[src/rtl/shell_pkg.sv]
// Shared definitions for the shell response transmitter: ASCII constants,
// response length, FSM state types and the nibble-to-ASCII helper.
// Build option: define SHELL_RESP_PROMPT_EN to append "> " after CR LF.
package shell_pkg;

    localparam logic [7:0] ASCII_CR     = 8'h0D;
    localparam logic [7:0] ASCII_LF     = 8'h0A;
    localparam logic [7:0] ASCII_PROMPT = 8'h3E;
    localparam logic [7:0] ASCII_SPACE  = 8'h20;

`ifdef SHELL_RESP_PROMPT_EN
    localparam int RESP_BYTES = 8;
`else
    localparam int RESP_BYTES = 6;
`endif

    localparam int               IDX_W    = $clog2(RESP_BYTES);
    localparam logic [IDX_W-1:0] LAST_IDX = IDX_W'(RESP_BYTES - 1);

    typedef enum logic [1:0] {
        SEQ_IDLE = 2'd0,
        SEQ_LOAD = 2'd1,
        SEQ_WAIT = 2'd2,
        SEQ_DONE = 2'd3
    } seq_state_t;

    typedef enum logic [1:0] {
        TX_IDLE  = 2'd0,
        TX_START = 2'd1,
        TX_DATA  = 2'd2,
        TX_STOP  = 2'd3
    } tx_state_t;

    // 0-9 -> '0'-'9', A-F -> 'A'-'F' (uppercase)
    function automatic logic [7:0] nibble_to_ascii(input logic [3:0] nib);
        logic [7:0] chr;
        if (nib < 4'd10) begin
            chr = 8'h30 + {4'h0, nib};
        end else begin
            chr = 8'h37 + {4'h0, nib};
        end
        return chr;
    endfunction

endpackage

[src/rtl/uart_tx_core.sv]
// 8N1 UART transmitter core. A one-cycle i_Load starts a frame; o_Done is
// registered so that it is high during the last cycle of the stop bit,
// letting the sequencer reload with a single idle cycle between frames.
module uart_tx_core
    import shell_pkg::*;
#(
    parameter int CLKS_PER_BIT = 217
) (
    input  logic       CLK,
    input  logic       RST,
    input  logic       i_Load,
    input  logic [7:0] i_Byte,
    output logic       o_Active,
    output logic       o_Done,
    output logic       o_Serial
);

    localparam int               CNT_W    = (CLKS_PER_BIT > 2) ? $clog2(CLKS_PER_BIT) : 1;
    localparam logic [CNT_W-1:0] CNT_LAST = CNT_W'(CLKS_PER_BIT - 1);
    localparam logic [CNT_W-1:0] CNT_PRE  = CNT_W'(CLKS_PER_BIT - 2);
    localparam logic [CNT_W-1:0] CNT_ONE  = CNT_W'(1);
    localparam logic [CNT_W-1:0] CNT_ZERO = CNT_W'(0);

    tx_state_t        state;
    logic [CNT_W-1:0] bit_cnt;
    logic [2:0]       bit_idx;
    logic [7:0]       shift;

    // Frame state machine: start bit, eight data bits LSB first, stop bit.
    always_ff @(posedge CLK or posedge RST) begin
        if (RST) begin
            state    <= TX_IDLE;
            bit_cnt  <= CNT_ZERO;
            bit_idx  <= 3'd0;
            shift    <= 8'h00;
            o_Active <= 1'b0;
            o_Done   <= 1'b0;
            o_Serial <= 1'b1;
        end else begin
            o_Done <= 1'b0;
            case (state)
                TX_IDLE: begin
                    o_Serial <= 1'b1;
                    bit_cnt  <= CNT_ZERO;
                    bit_idx  <= 3'd0;
                    if (i_Load) begin
                        shift    <= i_Byte;
                        o_Serial <= 1'b0;
                        o_Active <= 1'b1;
                        state    <= TX_START;
                    end else begin
                        o_Active <= 1'b0;
                    end
                end
                TX_START: begin
                    if (bit_cnt == CNT_LAST) begin
                        bit_cnt  <= CNT_ZERO;
                        o_Serial <= shift[0];
                        state    <= TX_DATA;
                    end else begin
                        bit_cnt <= bit_cnt + CNT_ONE;
                    end
                end
                TX_DATA: begin
                    if (bit_cnt == CNT_LAST) begin
                        bit_cnt <= CNT_ZERO;
                        if (bit_idx == 3'd7) begin
                            bit_idx  <= 3'd0;
                            o_Serial <= 1'b1;
                            state    <= TX_STOP;
                        end else begin
                            o_Serial <= shift[1];
                            shift    <= {1'b0, shift[7:1]};
                            bit_idx  <= bit_idx + 3'd1;
                        end
                    end else begin
                        bit_cnt <= bit_cnt + CNT_ONE;
                    end
                end
                TX_STOP: begin
                    // Flag completion one cycle early so it lines up with the final stop cycle
                    if (bit_cnt == CNT_PRE) begin
                        o_Done <= 1'b1;
                    end
                    if (bit_cnt == CNT_LAST) begin
                        bit_cnt  <= CNT_ZERO;
                        o_Active <= 1'b0;
                        state    <= TX_IDLE;
                    end else begin
                        bit_cnt <= bit_cnt + CNT_ONE;
                    end
                end
                default: begin
                    state    <= TX_IDLE;
                    o_Serial <= 1'b1;
                    o_Active <= 1'b0;
                    bit_cnt  <= CNT_ZERO;
                end
            endcase
        end
    end

endmodule

[src/rtl/shell_resp_tx.sv]
// Shell response transmitter: latches a 16-bit value on start and sends it
// as four uppercase hex digits plus CR LF over 8N1 UART.
// Build option: SHELL_RESP_PROMPT_EN appends the "> " prompt (8 bytes total).
module shell_resp_tx
    import shell_pkg::*;
#(
    parameter int CLKS_PER_BIT = 217
) (
    input  logic        CLK,
    input  logic        RST,
    input  logic [15:0] i_Value,
    input  logic        i_Start,
    output logic        o_Busy,
    output logic        o_Done,
    output logic        UART_TX
);

    seq_state_t       state;
    logic [IDX_W-1:0] byte_idx;
    logic [15:0]      value_q;
    logic             core_load;
    logic [7:0]       core_byte;
    logic             core_active;
    logic             core_done;

    // Select the byte for the current index from the latched value
    always_comb begin
        core_byte = ASCII_SPACE;
        case (byte_idx)
            IDX_W'(0): core_byte = nibble_to_ascii(value_q[15:12]);
            IDX_W'(1): core_byte = nibble_to_ascii(value_q[11:8]);
            IDX_W'(2): core_byte = nibble_to_ascii(value_q[7:4]);
            IDX_W'(3): core_byte = nibble_to_ascii(value_q[3:0]);
            IDX_W'(4): core_byte = ASCII_CR;
            IDX_W'(5): core_byte = ASCII_LF;
`ifdef SHELL_RESP_PROMPT_EN
            IDX_W'(6): core_byte = ASCII_PROMPT;
            IDX_W'(7): core_byte = ASCII_SPACE;
`endif
            default:   core_byte = ASCII_SPACE;
        endcase
    end

    // Response sequencer; o_Busy stays high through the o_Done cycle so a
    // start coinciding with o_Done is ignored
    always_ff @(posedge CLK or posedge RST) begin
        if (RST) begin
            state     <= SEQ_IDLE;
            byte_idx  <= {IDX_W{1'b0}};
            value_q   <= 16'h0000;
            core_load <= 1'b0;
            o_Busy    <= 1'b0;
            o_Done    <= 1'b0;
        end else begin
            core_load <= 1'b0;
            o_Done    <= 1'b0;
            case (state)
                SEQ_IDLE: begin
                    if (i_Start && !o_Busy) begin
                        value_q   <= i_Value;
                        byte_idx  <= {IDX_W{1'b0}};
                        o_Busy    <= 1'b1;
                        core_load <= 1'b1;
                        state     <= SEQ_LOAD;
                    end else begin
                        o_Busy <= 1'b0;
                    end
                end
                SEQ_LOAD: begin
                    state <= SEQ_WAIT;
                end
                SEQ_WAIT: begin
                    if (core_done) begin
                        if (byte_idx == LAST_IDX) begin
                            state <= SEQ_DONE;
                        end else begin
                            byte_idx  <= byte_idx + IDX_W'(1);
                            core_load <= 1'b1;
                            state     <= SEQ_LOAD;
                        end
                    end else if (!core_active) begin
                        // Core idle without completing: resend the current byte
                        core_load <= 1'b1;
                        state     <= SEQ_LOAD;
                    end else begin
                        state <= SEQ_WAIT;
                    end
                end
                SEQ_DONE: begin
                    o_Done <= 1'b1;
                    state  <= SEQ_IDLE;
                end
                default: begin
                    state  <= SEQ_IDLE;
                    o_Busy <= 1'b0;
                end
            endcase
        end
    end

    uart_tx_core #(
        .CLKS_PER_BIT(CLKS_PER_BIT)
    ) u_core (
        .CLK     (CLK),
        .RST     (RST),
        .i_Load  (core_load),
        .i_Byte  (core_byte),
        .o_Active(core_active),
        .o_Done  (core_done),
        .o_Serial(UART_TX)
    );

endmodule

[config.mk]
export PLATFORM = ihp-sg13g2
export DESIGN_NAME = shell_resp_tx
export DESIGN_NICKNAME = d
export VERILOG_FILES = /design/src/rtl/shell_pkg.sv /design/src/rtl/uart_tx_core.sv /design/src/rtl/shell_resp_tx.sv
export SDC_FILE = /design/constraint.sdc
export NUM_CORES = 1
export LEC_CHECK = 0
export ABC_AREA = 1
export BUFFER_PORTS_ARGS = -buffer_cell sg13g2_buf_2
export CORE_ASPECT_RATIO = 0.5
export CORE_MARGIN = 20
export CORE_UTILIZATION = 50
export DETAILED_ROUTE_END_ITERATION = 6
export GPL_TIMING_DRIVEN = 0
export HOLD_SLACK_MARGIN = 0.12
export PLACE_DENSITY = 0.7
export SYNTH_ARGS = -nofsm -noshare
export SYNTH_HDL_FRONTEND = slang
export SYNTH_SLANG_ARGS = --single-unit
[constraint.sdc]
create_clock -name CLK -period 2.9 [get_ports CLK]
set_input_delay 0.435 -clock CLK [delete_from_list [all_inputs] [get_ports CLK]]
set_output_delay 0.435 -clock CLK [all_outputs]
set_load 0.01 [all_outputs]
==> impl_metrics.xml, run 1 <==
<?xml version="1.0" encoding="UTF-8"?>
<metrics>
  <group name="timing">
    <metric name="rsz0062_at_grt" unit="">false</metric>
    <metric name="clock_skew" unit="ns">0.00413</metric>
    <metric name="post-route-worst-setup-slack" unit="ns">1.48</metric>
    <metric name="fmax" unit="MHz">704</metric>
    <metric name="fin_setup_tns" unit="ns">0</metric>
    <metric name="worstMarginPinSlew" unit="ns">0.356</metric>
    <metric name="maxSlewHeadroom" unit="">0.858</metric>
    <metric name="finalSetupViolations" unit="">0</metric>
    <metric name="fanout_violations" unit="">0</metric>
    <metric name="report.final.hold_viol_count" unit="">0</metric>
    <metric name="tmin_final" unit="ns">1.42</metric>
    <metric name="min_period_over_period" unit="">0.489</metric>
    <metric name="report.final.slew_viol_count" unit="">0</metric>
  </group>
  <group name="cells_and_area">
    <metric name="final_util" unit="">0.573</metric>
    <metric name="antenna-diode-count" unit="">0</metric>
    <metric name="ratio_of_cells_with_drive_above_1_in_the_final_layout" unit="">0.125</metric>
    <metric name="layout.nets" unit="">380</metric>
    <metric name="syn_to_final_growth" unit="%">9.33</metric>
  </group>
  <group name="logic_synthesis">
    <metric name="synth.cell_area" unit="um^2">4510</metric>
    <metric name="postSynthAreaPerCell" unit="um^2">14.3</metric>
    <metric name="ys_warn_count" unit="">1</metric>
    <metric name="synth_top_area_share" unit="">0.510</metric>
    <metric name="post-synth-top-count-cell" unit="">sg13g2_nor2_1</metric>
    <metric name="synth_area_leader_cell" unit="">sg13g2_dfrbpq_1</metric>
    <metric name="synthTopCellsByArea" unit="">sg13g2_dfrbpq_1 51%, sg13g2_nor2_1 8.7%, sg13g2_nand2_1 7.2%</metric>
    <metric name="ys.flop_type" unit="">sg13g2_dfrbpq_1</metric>
    <metric name="synth_fp_nets" unit="">335</metric>
    <metric name="ys_ff_latch" unit="">47</metric>
    <metric name="netlist_instances" unit="">316</metric>
    <metric name="synth_cell_types" unit="">28</metric>
    <metric name="synth.cells.most_frequent" unit="">54 x sg13g2_nor2_1, 47 x sg13g2_dfrbpq_1, 45 x sg13g2_nand2_1</metric>
    <metric name="synth_seq_area_share" unit="">0.510</metric>
  </group>
  <group name="critical_path">
    <metric name="critical_path.startpoint_type" unit="">register</metric>
    <metric name="critPathRequiredTime" unit="ns">3.01</metric>
    <metric name="critical_path.max_fanout" unit="">8</metric>
    <metric name="critical_path.cell_chain" unit="">nor2_1, inv_1, nand2_2, nand3_1, buf_4, buf_1, nand3b_1, nand2_1</metric>
    <metric name="cp.arrival" unit="ns">1.53</metric>
    <metric name="cpMaxStageDelayCell" unit="">sg13g2_dfrbpq_1</metric>
    <metric name="timing.critical_path.slowest_cell_delay" unit="ns">0.23</metric>
    <metric name="slack_of_the_worst_reg_to_reg_path" unit="ns">1.48</metric>
    <metric name="timing_worst_setup_path_type" unit="">register to register</metric>
    <metric name="setup.worst_path.end_class" unit="">register</metric>
  </group>
  <group name="power_and_ir_drop">
    <metric name="leakagePower" unit="uW">0.249</metric>
    <metric name="power_density" unit="nW/um^2">222</metric>
    <metric name="power" unit="uW">1090</metric>
    <metric name="worst_ir_drop_vdd" unit="V">0.00461</metric>
  </group>
  <group name="global_routing">
    <metric name="first_global_vias" unit="">2191</metric>
    <metric name="largest_net_degree_at_the_start_of_global_routing" unit="">9</metric>
    <metric name="grt_util_all_layers" unit="">0.0610</metric>
    <metric name="grt_first_pass_wirelength" unit="mm">12.9</metric>
    <metric name="grt_antenna_before_repair" unit="">0</metric>
    <metric name="global_route.overflow_total" unit="">0</metric>
  </group>
  <group name="drt">
    <metric name="post-route-drc-count" unit="">0</metric>
    <metric name="detail_route.iter0.violations" unit="">137</metric>
    <metric name="routed-via-count" unit="">2157</metric>
    <metric name="antenna_violating_nets_post_route" unit="">0</metric>
    <metric name="finalWirelength" unit="mm">7.81</metric>
    <metric name="wl_per_cell" unit="um">21.7</metric>
    <metric name="vias_per_cell" unit="">5.99</metric>
    <metric name="first_pass_iters" unit="">4</metric>
  </group>
  <group name="cts">
    <metric name="h-tree-depth" unit="">3</metric>
    <metric name="ctsLongestPathBuffers" unit="">2</metric>
    <metric name="cts_buffers" unit="">9</metric>
    <metric name="clk_pin_slew_worst_paths" unit="ns">0.04</metric>
    <metric name="clock-root-buffer" unit="">sg13g2_buf_4</metric>
    <metric name="post_cts.repair.setup_buffers" unit="">0</metric>
    <metric name="clk-insertion-delay-late" unit="ns">0.23</metric>
    <metric name="tritoncts" unit="">done</metric>
    <metric name="cts.sinks" unit="">47</metric>
    <metric name="hold_buffers" unit="">0</metric>
    <metric name="cts.repair.resized" unit="">0</metric>
  </group>
  <group name="floorplan">
    <metric name="std_cell_rows" unit="">17</metric>
    <metric name="top_level_ports" unit="">22</metric>
    <metric name="floorplan.initialDensity" unit="">0.524</metric>
    <metric name="tapcell.inserted" unit="">0</metric>
    <metric name="die_width" unit="um">174</metric>
    <metric name="coreArea" unit="um^2">8610</metric>
    <metric name="die_height" unit="um">107</metric>
    <metric name="fp.dieArea" unit="um^2">18700</metric>
  </group>
  <group name="place">
    <metric name="hpwlAfterDp" unit="mm">6.20</metric>
    <metric name="port-buffer-count" unit="">21</metric>
    <metric name="gp_congestion" unit="">0.495</metric>
    <metric name="preCtsSetupSlack" unit="ns">1.51</metric>
  </group>
  <group name="min_path">
    <metric name="hold_path_class" unit="">register to register</metric>
  </group>
  <group name="job">
    <metric name="drv.max_cap_violation_count" unit="">0</metric>
  </group>
  <group name="run_status">
    <metric name="run_status" unit="">complete, no violations</metric>
  </group>
</metrics>
## kinds of logic after synthesis
group,synth area share
simple gates,0.329
buf+inv,0.0696
flops,0.510
compound gates,0.0784
mux,0.0125
## power breakdown
group	internal (uW)	switching, uW
combinational	7.89	10.5
sequential	826	0
clock	115	135
## sequential cells by signal, summed over array words and instances (netlist names)
| name | count |
|---|---|
| core_load | 1 |
| u_core.shift | 7 |
| state | 2 |
| u_core.o_Serial | 1 |
| o_Busy | 1 |
| u_core.o_Active | 1 |
| u_core.o_Done | 1 |
| byte_idx | 3 |
| u_core.state | 2 |
| o_Done | 1 |
| u_core.bit_cnt | 8 |
| value_q | 16 |
| u_core.bit_idx | 3 |
## critical path: cells and delay by family, from the launching register on
family                 cells  cell delay (ns)
buffers and inverters      3             0.39
DFF                        1             0.23
and+or+nand+nor            5             0.68
## placed cells by master, fill, tap and decap left out, types with 4 or more instances in the layout
cell	instances
sg13g2_nor3_1	22
sg13g2_buf_4	10
sg13g2_dfrbpq_1	47
sg13g2_nor2_1	54
sg13g2_nand3_1	24
sg13g2_nand2b_1	4
sg13g2_nand2_1	45
sg13g2_buf_1	17
sg13g2_o21ai_1	8
sg13g2_a21oi_1	28
sg13g2_buf_2	22
sg13g2_nand4_1	6
sg13g2_inv_1	45
## final cells by class
class	instances	area [um^2]
clock inverter	1	5.44
fill	480	3670
timing repair buffer	34	285
sequential	47	2300
clock buffer	9	131
multi-input combinational	216	1900
buffer	6	52.6
inverter	47	261
## worst paths after layout
path                              startpoint                 to  depth (start not counted)
min in group asynchronous                RST         value_q[2]                          3
min                        u_core.bit_cnt[0]  u_core.bit_cnt[0]                          1
max reg2reg                  u_core.state[0]    u_core.shift[5]                          8
max                          u_core.state[0]    u_core.shift[5]                          8
min reg2reg                u_core.bit_cnt[0]  u_core.bit_cnt[0]                          1
max in group asynchronous                RST         value_q[8]                          5
## per-layer routing
metal,global-route usage,wire length [um],share of wire,vias to the layer above
Metal1,-,-,-,1157
Metal2,0.153,4180,0.54,956
Metal3,0.0988,3480,0.45,44
Metal4,0,147,0.019,0
Metal5,0,0,0,-
## through the flow
stage / hold WS, ns / instance area (um^2) / cells
after floorplan: 0.243 / 4510 / 316
after global placement: 0.257 / 4700 / 337
after detailed placement: 0.262 / 4800 / 350
after CTS: 0.273 / 4930 / 360
after global routing: 0.289 / 4930 / 360
final: 0.269 / 4930 / 360
No activity file was read; power rests on OpenSTA's default activity.
==> run 2: changes to the inputs <==
==> constraint.sdc (replaced) <==
create_clock -name CLK -period 1.5 [get_ports CLK]
set_input_delay 0.225 -clock CLK [delete_from_list [all_inputs] [get_ports CLK]]
set_output_delay 0.225 -clock CLK [all_outputs]
set_load 0.01 [all_outputs]
==> impl_metrics.xml, run 2 (same netlist as run 1, synthesis figures left out) <==
<?xml version="1.0" encoding="UTF-8"?>
<metrics>
  <group name="timing">
    <metric name="tmin_final" unit="ns">1.35</metric>
    <metric name="report.final.slew_viol_count" unit="">0</metric>
    <metric name="fanout_violations" unit="">0</metric>
    <metric name="maxSlewHeadroom" unit="">0.859</metric>
    <metric name="rsz0062_at_grt" unit="">false</metric>
    <metric name="min_period_over_period" unit="">0.899</metric>
    <metric name="clock_skew" unit="ns">0.00416</metric>
    <metric name="finalSetupViolations" unit="">0</metric>
    <metric name="fmax" unit="MHz">742</metric>
    <metric name="worstMarginPinSlew" unit="ns">0.355</metric>
    <metric name="post-route-worst-setup-slack" unit="ns">0.152</metric>
    <metric name="report.final.hold_viol_count" unit="">0</metric>
  </group>
  <group name="drt">
    <metric name="wl_per_cell" unit="um">21.7</metric>
    <metric name="finalWirelength" unit="mm">7.81</metric>
    <metric name="first_pass_iters" unit="">4</metric>
    <metric name="antenna_violating_nets_post_route" unit="">0</metric>
    <metric name="detail_route.iter0.violations" unit="">131</metric>
    <metric name="post-route-drc-count" unit="">0</metric>
    <metric name="vias_per_cell" unit="">5.96</metric>
    <metric name="routed-via-count" unit="">2144</metric>
  </group>
  <group name="cts">
    <metric name="ctsLongestPathBuffers" unit="">2</metric>
    <metric name="cts.sinks" unit="">47</metric>
    <metric name="clk-insertion-delay-late" unit="ns">0.23</metric>
    <metric name="clk_pin_slew_worst_paths" unit="ns">0.04</metric>
    <metric name="h-tree-depth" unit="">3</metric>
    <metric name="cts_buffers" unit="">9</metric>
    <metric name="clock-root-buffer" unit="">sg13g2_buf_4</metric>
    <metric name="tritoncts" unit="">done</metric>
  </group>
  <group name="cells_and_area">
    <metric name="largestRegisters" unit="">value_q x16, u_core.bit_cnt x8, u_core.shift x7</metric>
    <metric name="filler_cell_count" unit="">479</metric>
    <metric name="syn_to_final_growth" unit="%">9.41</metric>
    <metric name="largest-register" unit="">value_q</metric>
    <metric name="multi_input_comb_area" unit="um^2">1900</metric>
    <metric name="layout.cells.most_common" unit="">sg13g2_nor2_1</metric>
    <metric name="regArea" unit="um^2">2300</metric>
    <metric name="final_cell_mix" unit="">53 x sg13g2_nor2_1, 47 x sg13g2_dfrbpq_1, 45 x sg13g2_inv_1, 45 x sg13g2_nand2_1, 28 x sg13g2_a21oi_1</metric>
    <metric name="finalNonFillerCells" unit="">360</metric>
    <metric name="ratio_of_cells_with_drive_above_1_in_the_final_layout" unit="">0.128</metric>
    <metric name="layout.nets" unit="">380</metric>
    <metric name="antenna-diode-count" unit="">0</metric>
    <metric name="flip_flop_count_of_the_largest_register_after_layout" unit="">16</metric>
  </group>
  <group name="floorplan">
    <metric name="die_width" unit="um">174</metric>
    <metric name="die_height" unit="um">107</metric>
    <metric name="top_level_ports" unit="">22</metric>
    <metric name="fp.dieArea" unit="um^2">18700</metric>
    <metric name="tapcell.inserted" unit="">0</metric>
    <metric name="floorplan.initialDensity" unit="">0.524</metric>
    <metric name="std_cell_rows" unit="">17</metric>
    <metric name="coreArea" unit="um^2">8610</metric>
  </group>
  <group name="critical_path">
    <metric name="timing_worst_setup_path_type" unit="">register to register</metric>
    <metric name="setup.worst_path.end_class" unit="">register</metric>
    <metric name="critical_path.max_fanout" unit="">8</metric>
    <metric name="timing.critical_path.slowest_cell_delay" unit="ns">0.24</metric>
    <metric name="critPathRequiredTime" unit="ns">1.62</metric>
    <metric name="cpMaxStageDelayCell" unit="">sg13g2_dfrbpq_1</metric>
    <metric name="critical_path.cell_chain" unit="">inv_1, nand2_2, nor3_1, a21oi_1, nand3_1, buf_4, buf_1, nand3b_1, nand2_1</metric>
    <metric name="cp.arrival" unit="ns">1.46</metric>
    <metric name="critical_path.startpoint_type" unit="">register</metric>
  </group>
  <group name="global_routing">
    <metric name="grt_antenna_before_repair" unit="">0</metric>
    <metric name="grt_util_all_layers" unit="">0.0610</metric>
    <metric name="grt_first_pass_wirelength" unit="mm">12.9</metric>
    <metric name="global_route.overflow_total" unit="">0</metric>
    <metric name="largest_net_degree_at_the_start_of_global_routing" unit="">9</metric>
    <metric name="first_global_vias" unit="">2191</metric>
  </group>
  <group name="place">
    <metric name="port-buffer-count" unit="">21</metric>
    <metric name="numPlacedInstances" unit="">350</metric>
    <metric name="preCtsSetupSlack" unit="ns">0.105</metric>
    <metric name="gp_congestion" unit="">0.495</metric>
    <metric name="hpwlAfterDp" unit="mm">6.20</metric>
  </group>
  <group name="power_and_ir_drop">
    <metric name="power_switching" unit="uW">280</metric>
    <metric name="power.internal" unit="uW">1830</metric>
    <metric name="share_seq_of_total_power" unit="">0.755</metric>
    <metric name="worst_ir_drop_vdd" unit="V">0.00890</metric>
    <metric name="power_frac_comb" unit="">0.017</metric>
    <metric name="clock_power_share" unit="">0.228</metric>
    <metric name="power_switching_share" unit="">0.132</metric>
    <metric name="leakagePower" unit="uW">0.249</metric>
    <metric name="power_density" unit="nW/um^2">428</metric>
  </group>
  <group name="run_status">
    <metric name="run_status" unit="">complete, no violations</metric>
  </group>
  <group name="job">
    <metric name="drv.max_cap_violation_count" unit="">0</metric>
  </group>
  <group name="min_path">
    <metric name="hold_path_class" unit="">primary input to register</metric>
  </group>
</metrics>
-- run 2: cell count changes in the layout (fill, tap and decap cells not counted) --
cell           change
sg13g2_nor2_1      -1
sg13g2_nor2_2      +1
-- run 2: path summary, 6_finish.rpt --
| path | from | end | slack (ns) | depth (start not counted) |
|---|---|---|---|---|
| min in group asynchronous | RST | value_q[2] | 0.32 | 3 |
| hold / removal | i_Value[10] | value_q[10] | 0.17 | 3 |
| setup / recovery | u_core.state[0] | u_core.shift[5] | 0.15 | 9 |
| hold reg to reg | u_core.bit_cnt[0] | u_core.bit_cnt[0] | 0.27 | 1 |
| setup reg to reg | u_core.state[0] | u_core.shift[5] | 0.15 | 9 |
| max in group asynchronous | RST | value_q[8] | 0.62 | 5 |
-- run 2: layer usage --
metal,global-route usage,vias up,wire (um)
Metal1,-,1157,-
Metal2,0.153,951,4190
Metal3,0.0988,36,3490
Metal4,0,0,132
Metal5,0,-,0
-- run 2: per-stage QoR --
step | setup TNS (ns) | hold WS (ns) | power, uW | area, um^2 | utilization
detailed placement | 0 | 0.262 | 1650 | 4800 | 0.557
floorplan | 0 | 0.243 | 1630 | 4510 | -
finish | 0 | 0.171 | 2110 | 4940 | 0.574
global placement | -4.50 | 0.257 | 1650 | 4700 | 0.546
CTS | 0 | 0.156 | 2140 | 4930 | 0.573
global route | 0 | 0.143 | 2190 | 4940 | 0.574
-- run 2: area by class of cell --
| type | instances | area share |
|---|---|---|
| sequential | 47 | 0.466 |
| multi-input combinational | 216 | 0.385 |
| timing repair buffer | 34 | 0.0577 |
| inverter | 47 | 0.0529 |
| clock buffer | 9 | 0.0265 |
| buffer | 6 | 0.0107 |
| clock inverter | 1 | 0.00110 |
-- run 2: power by group through the flow --
stage,combinational (uW),clock (uW),sequential (uW)
2_1_floorplan,11.6,0,1620
3_3_place_gp,29.9,0,1620
3_5_place_dp,36.3,0,1620
4_1_cts,36.5,507,1600
5_1_grt,39.1,554,1590
6_report,35.5,482,1600
-- run 2: timing repair --
item,4_1_cts,5_1_grt
setup buffers,0,0
hold buffers,0,0
endpoints found under the setup margin,0,4
gates resized for setup,0,1
-- run 2: critical path, delay by kind of cell, from the launching register on --
kind,cells,cell delay (ns)
and+or+nand+nor,5,0.55
buffers and inverters,3,0.35
DFF,1,0.24
AOI/OAI and AO/OA,1,0.09
==> run 3: changes to the inputs <==
--- a/config.mk
+++ b/config.mk
@@ -13,7 +13,8 @@
 export DETAILED_ROUTE_END_ITERATION = 6
 export GPL_TIMING_DRIVEN = 0
 export HOLD_SLACK_MARGIN = 0.12
-export PLACE_DENSITY = 0.7
+export MAX_ROUTING_LAYER = Metal4
+export PLACE_DENSITY_LB_ADDON = 0.2
 export SYNTH_ARGS = -nofsm -noshare
 export SYNTH_HDL_FRONTEND = slang
 export SYNTH_SLANG_ARGS = --single-unit
==> constraint.sdc (replaced) <==
create_clock -name CLK -period 1.6 [get_ports CLK]
set_input_delay 0.24 -clock CLK [delete_from_list [all_inputs] [get_ports CLK]]
set_output_delay 0.24 -clock CLK [all_outputs]
set_load 0.01 [all_outputs]
==> impl_metrics.xml, run 3 (same netlist as run 1, synthesis figures left out) <==
<?xml version="1.0" encoding="UTF-8"?>
<metrics>
  <group name="drt">
    <metric name="post-route-drc-count" unit="">0</metric>
    <metric name="metal2_length" unit="mm">3.95</metric>
    <metric name="metal4WireLength" unit="um">246</metric>
    <metric name="detail_route.iter0.violations" unit="">118</metric>
    <metric name="first_pass_iters" unit="">4</metric>
    <metric name="routed-via-count" unit="">2165</metric>
    <metric name="antenna_violating_nets_post_route" unit="">0</metric>
    <metric name="vias_per_cell" unit="">6.03</metric>
    <metric name="wl_per_cell" unit="um">21.4</metric>
    <metric name="route.metal3.wl" unit="mm">3.49</metric>
    <metric name="finalWirelength" unit="mm">7.69</metric>
  </group>
  <group name="critical_path">
    <metric name="critical_path.cell_chain" unit="">nor2_1, inv_1, nand2_2, nand3_1, buf_4, buf_1, nand3b_1, nand2_1</metric>
    <metric name="timing.critical_path.slowest_cell_delay" unit="ns">0.22</metric>
    <metric name="worst_path_dominant_cell_family" unit="">simple AND/OR/NAND/NOR gates</metric>
    <metric name="setup.worst_path.end_class" unit="">register</metric>
    <metric name="critical_path.max_fanout" unit="">8</metric>
    <metric name="timing_worst_setup_path_type" unit="">register to register</metric>
    <metric name="critical_path.startpoint_type" unit="">register</metric>
    <metric name="critPathRequiredTime" unit="ns">1.72</metric>
    <metric name="cp.arrival" unit="ns">1.51</metric>
    <metric name="worstPathBufferInverterCount" unit="">3</metric>
    <metric name="cpMaxStageDelayCell" unit="">sg13g2_dfrbpq_1</metric>
  </group>
  <group name="min_path">
    <metric name="hold_path_class" unit="">primary input to register</metric>
  </group>
  <group name="job">
    <metric name="drv.max_cap_violation_count" unit="">0</metric>
  </group>
  <group name="power_and_ir_drop">
    <metric name="power" unit="uW">1990</metric>
    <metric name="worst_ir_drop_vdd" unit="V">0.00375</metric>
    <metric name="leakagePower" unit="uW">0.250</metric>
    <metric name="power_density" unit="nW/um^2">404</metric>
  </group>
  <group name="global_routing">
    <metric name="first_global_vias" unit="">2295</metric>
    <metric name="largest_net_degree_at_the_start_of_global_routing" unit="">9</metric>
    <metric name="grt_antenna_before_repair" unit="">0</metric>
    <metric name="grt_first_pass_wirelength" unit="mm">13.1</metric>
    <metric name="global_route.overflow_total" unit="">0</metric>
    <metric name="grt_util_all_layers" unit="">0.0858</metric>
  </group>
  <group name="cells_and_area">
    <metric name="filler_cell_count" unit="">483</metric>
    <metric name="final_design_area_no_fill" unit="um^2">4930</metric>
    <metric name="layout.nets" unit="">379</metric>
    <metric name="finalNonFillerCells" unit="">359</metric>
    <metric name="largest-register" unit="">value_q</metric>
    <metric name="flip_flop_count_of_the_largest_register_after_layout" unit="">16</metric>
    <metric name="multi_input_comb_area" unit="um^2">1900</metric>
    <metric name="antenna-diode-count" unit="">0</metric>
    <metric name="largestRegisters" unit="">value_q x16, u_core.bit_cnt x8, u_core.shift x7</metric>
    <metric name="layout.cells.most_common" unit="">sg13g2_nor2_1</metric>
    <metric name="syn_to_final_growth" unit="%">9.17</metric>
    <metric name="final_cell_mix" unit="">54 x sg13g2_nor2_1, 47 x sg13g2_dfrbpq_1, 45 x sg13g2_inv_1, 45 x sg13g2_nand2_1, 28 x sg13g2_a21oi_1</metric>
    <metric name="regArea" unit="um^2">2300</metric>
    <metric name="ratio_of_cells_with_drive_above_1_in_the_final_layout" unit="">0.125</metric>
  </group>
  <group name="place">
    <metric name="hpwlAfterDp" unit="mm">6.06</metric>
    <metric name="gp_congestion" unit="">0.600</metric>
    <metric name="numPlacedInstances" unit="">349</metric>
    <metric name="port-buffer-count" unit="">21</metric>
    <metric name="placedInstanceArea" unit="um^2">4790</metric>
  </group>
  <group name="timing">
    <metric name="fmax" unit="MHz">720</metric>
    <metric name="fanout_violations" unit="">0</metric>
    <metric name="hold-worst-slack" unit="ns">0.180</metric>
    <metric name="report.final.slew_viol_count" unit="">0</metric>
    <metric name="maxSlewHeadroom" unit="">0.877</metric>
    <metric name="worstMarginPinSlew" unit="ns">0.309</metric>
    <metric name="min_period_over_period" unit="">0.868</metric>
    <metric name="report.final.hold_viol_count" unit="">0</metric>
    <metric name="rsz0062_at_grt" unit="">false</metric>
    <metric name="clock_skew" unit="ns">0.00590</metric>
    <metric name="tmin_final" unit="ns">1.39</metric>
    <metric name="finalSetupViolations" unit="">0</metric>
  </group>
  <group name="cts">
    <metric name="cts_buffers" unit="">9</metric>
    <metric name="post_cts.repair.setup_buffers" unit="">0</metric>
    <metric name="clk_pin_slew_worst_paths" unit="ns">0.05</metric>
    <metric name="clock-root-buffer" unit="">sg13g2_buf_4</metric>
    <metric name="cts.repair.resized" unit="">0</metric>
    <metric name="cts.sinks" unit="">47</metric>
    <metric name="clk-insertion-delay-late" unit="ns">0.23</metric>
    <metric name="h-tree-depth" unit="">3</metric>
    <metric name="hold_buffers" unit="">0</metric>
    <metric name="ctsLongestPathBuffers" unit="">2</metric>
    <metric name="tritoncts" unit="">done</metric>
  </group>
  <group name="floorplan">
    <metric name="floorplan.initialDensity" unit="">0.524</metric>
    <metric name="die_height" unit="um">107</metric>
    <metric name="tapcell.inserted" unit="">0</metric>
    <metric name="coreArea" unit="um^2">8610</metric>
    <metric name="fp.dieArea" unit="um^2">18700</metric>
    <metric name="std_cell_rows" unit="">17</metric>
    <metric name="top_level_ports" unit="">22</metric>
    <metric name="die_width" unit="um">174</metric>
  </group>
  <group name="run_status">
    <metric name="run_status" unit="">complete, no violations</metric>
  </group>
</metrics>
-- run 3: cell types whose count changed in the layout (fill, tap and decap cells not counted), sizes merged --
cell,change
buf,-1
-- run 3: routing by layer --
| metal | vias to the layer above | track usage | part of all wire |
|---|---|---|---|
| Metal1 | 1157 | - | - |
| Metal2 | 957 | 0.160 | 0.51 |
| Metal3 | 51 | 0.0940 | 0.45 |
| Metal4 | 0 | 0.000257 | 0.032 |
| Metal5 | - | - | 0 |
-- run 3: worst paths after layout --
check | start | end | slack, ns | cells after the start
max | u_core.state[0] | u_core.shift[3] | 0.21 | 8
min | i_Value[11] | value_q[11] | 0.18 | 3
max reg2reg | u_core.state[0] | u_core.shift[3] | 0.21 | 8
min reg2reg | u_core.bit_cnt[0] | u_core.bit_cnt[0] | 0.27 | 1
max in group asynchronous | RST | value_q[10] | 0.81 | 4
min in group asynchronous | RST | value_q[2] | 0.24 | 2
-- run 3: report_power, final --
part	switching [uW]	internal [uW]
Clock	251	209
Sequential	0	1500
Combinational	19.4	14.0
Total	270	1720
-- run 3: cell type report --
class / instances / area share
Sequential cell: 47 / 0.467
Multi-Input combinational cell: 216 / 0.385
Buffer: 6 / 0.0107
Clock buffer: 9 / 0.0265
Timing Repair Buffer: 33 / 0.0564
Inverter: 47 / 0.0530
Clock inverter: 1 / 0.00110
-- run 3: per-stage QoR --
| stage | utilization | setup WS, ns | TNS, ns |
|---|---|---|---|
| 2_1_floorplan | - | 0.331 | 0 |
| 3_3_place_gp | 0.546 | -0.0257 | -0.810 |
| 3_5_place_dp | 0.557 | 0.227 | 0 |
| 4_1_cts | 0.572 | 0.191 | 0 |
| 5_1_grt | 0.572 | 0.0995 | 0 |
| 6_report | 0.572 | 0.212 | 0 |
-- run 3: worst reg2reg max path: cells and delay by family, from the launching register on --
kind	cells	stage delay (ns)
buffers and inverters	3	0.38
and+or+nand+nor	5	0.68
DFF	1	0.22
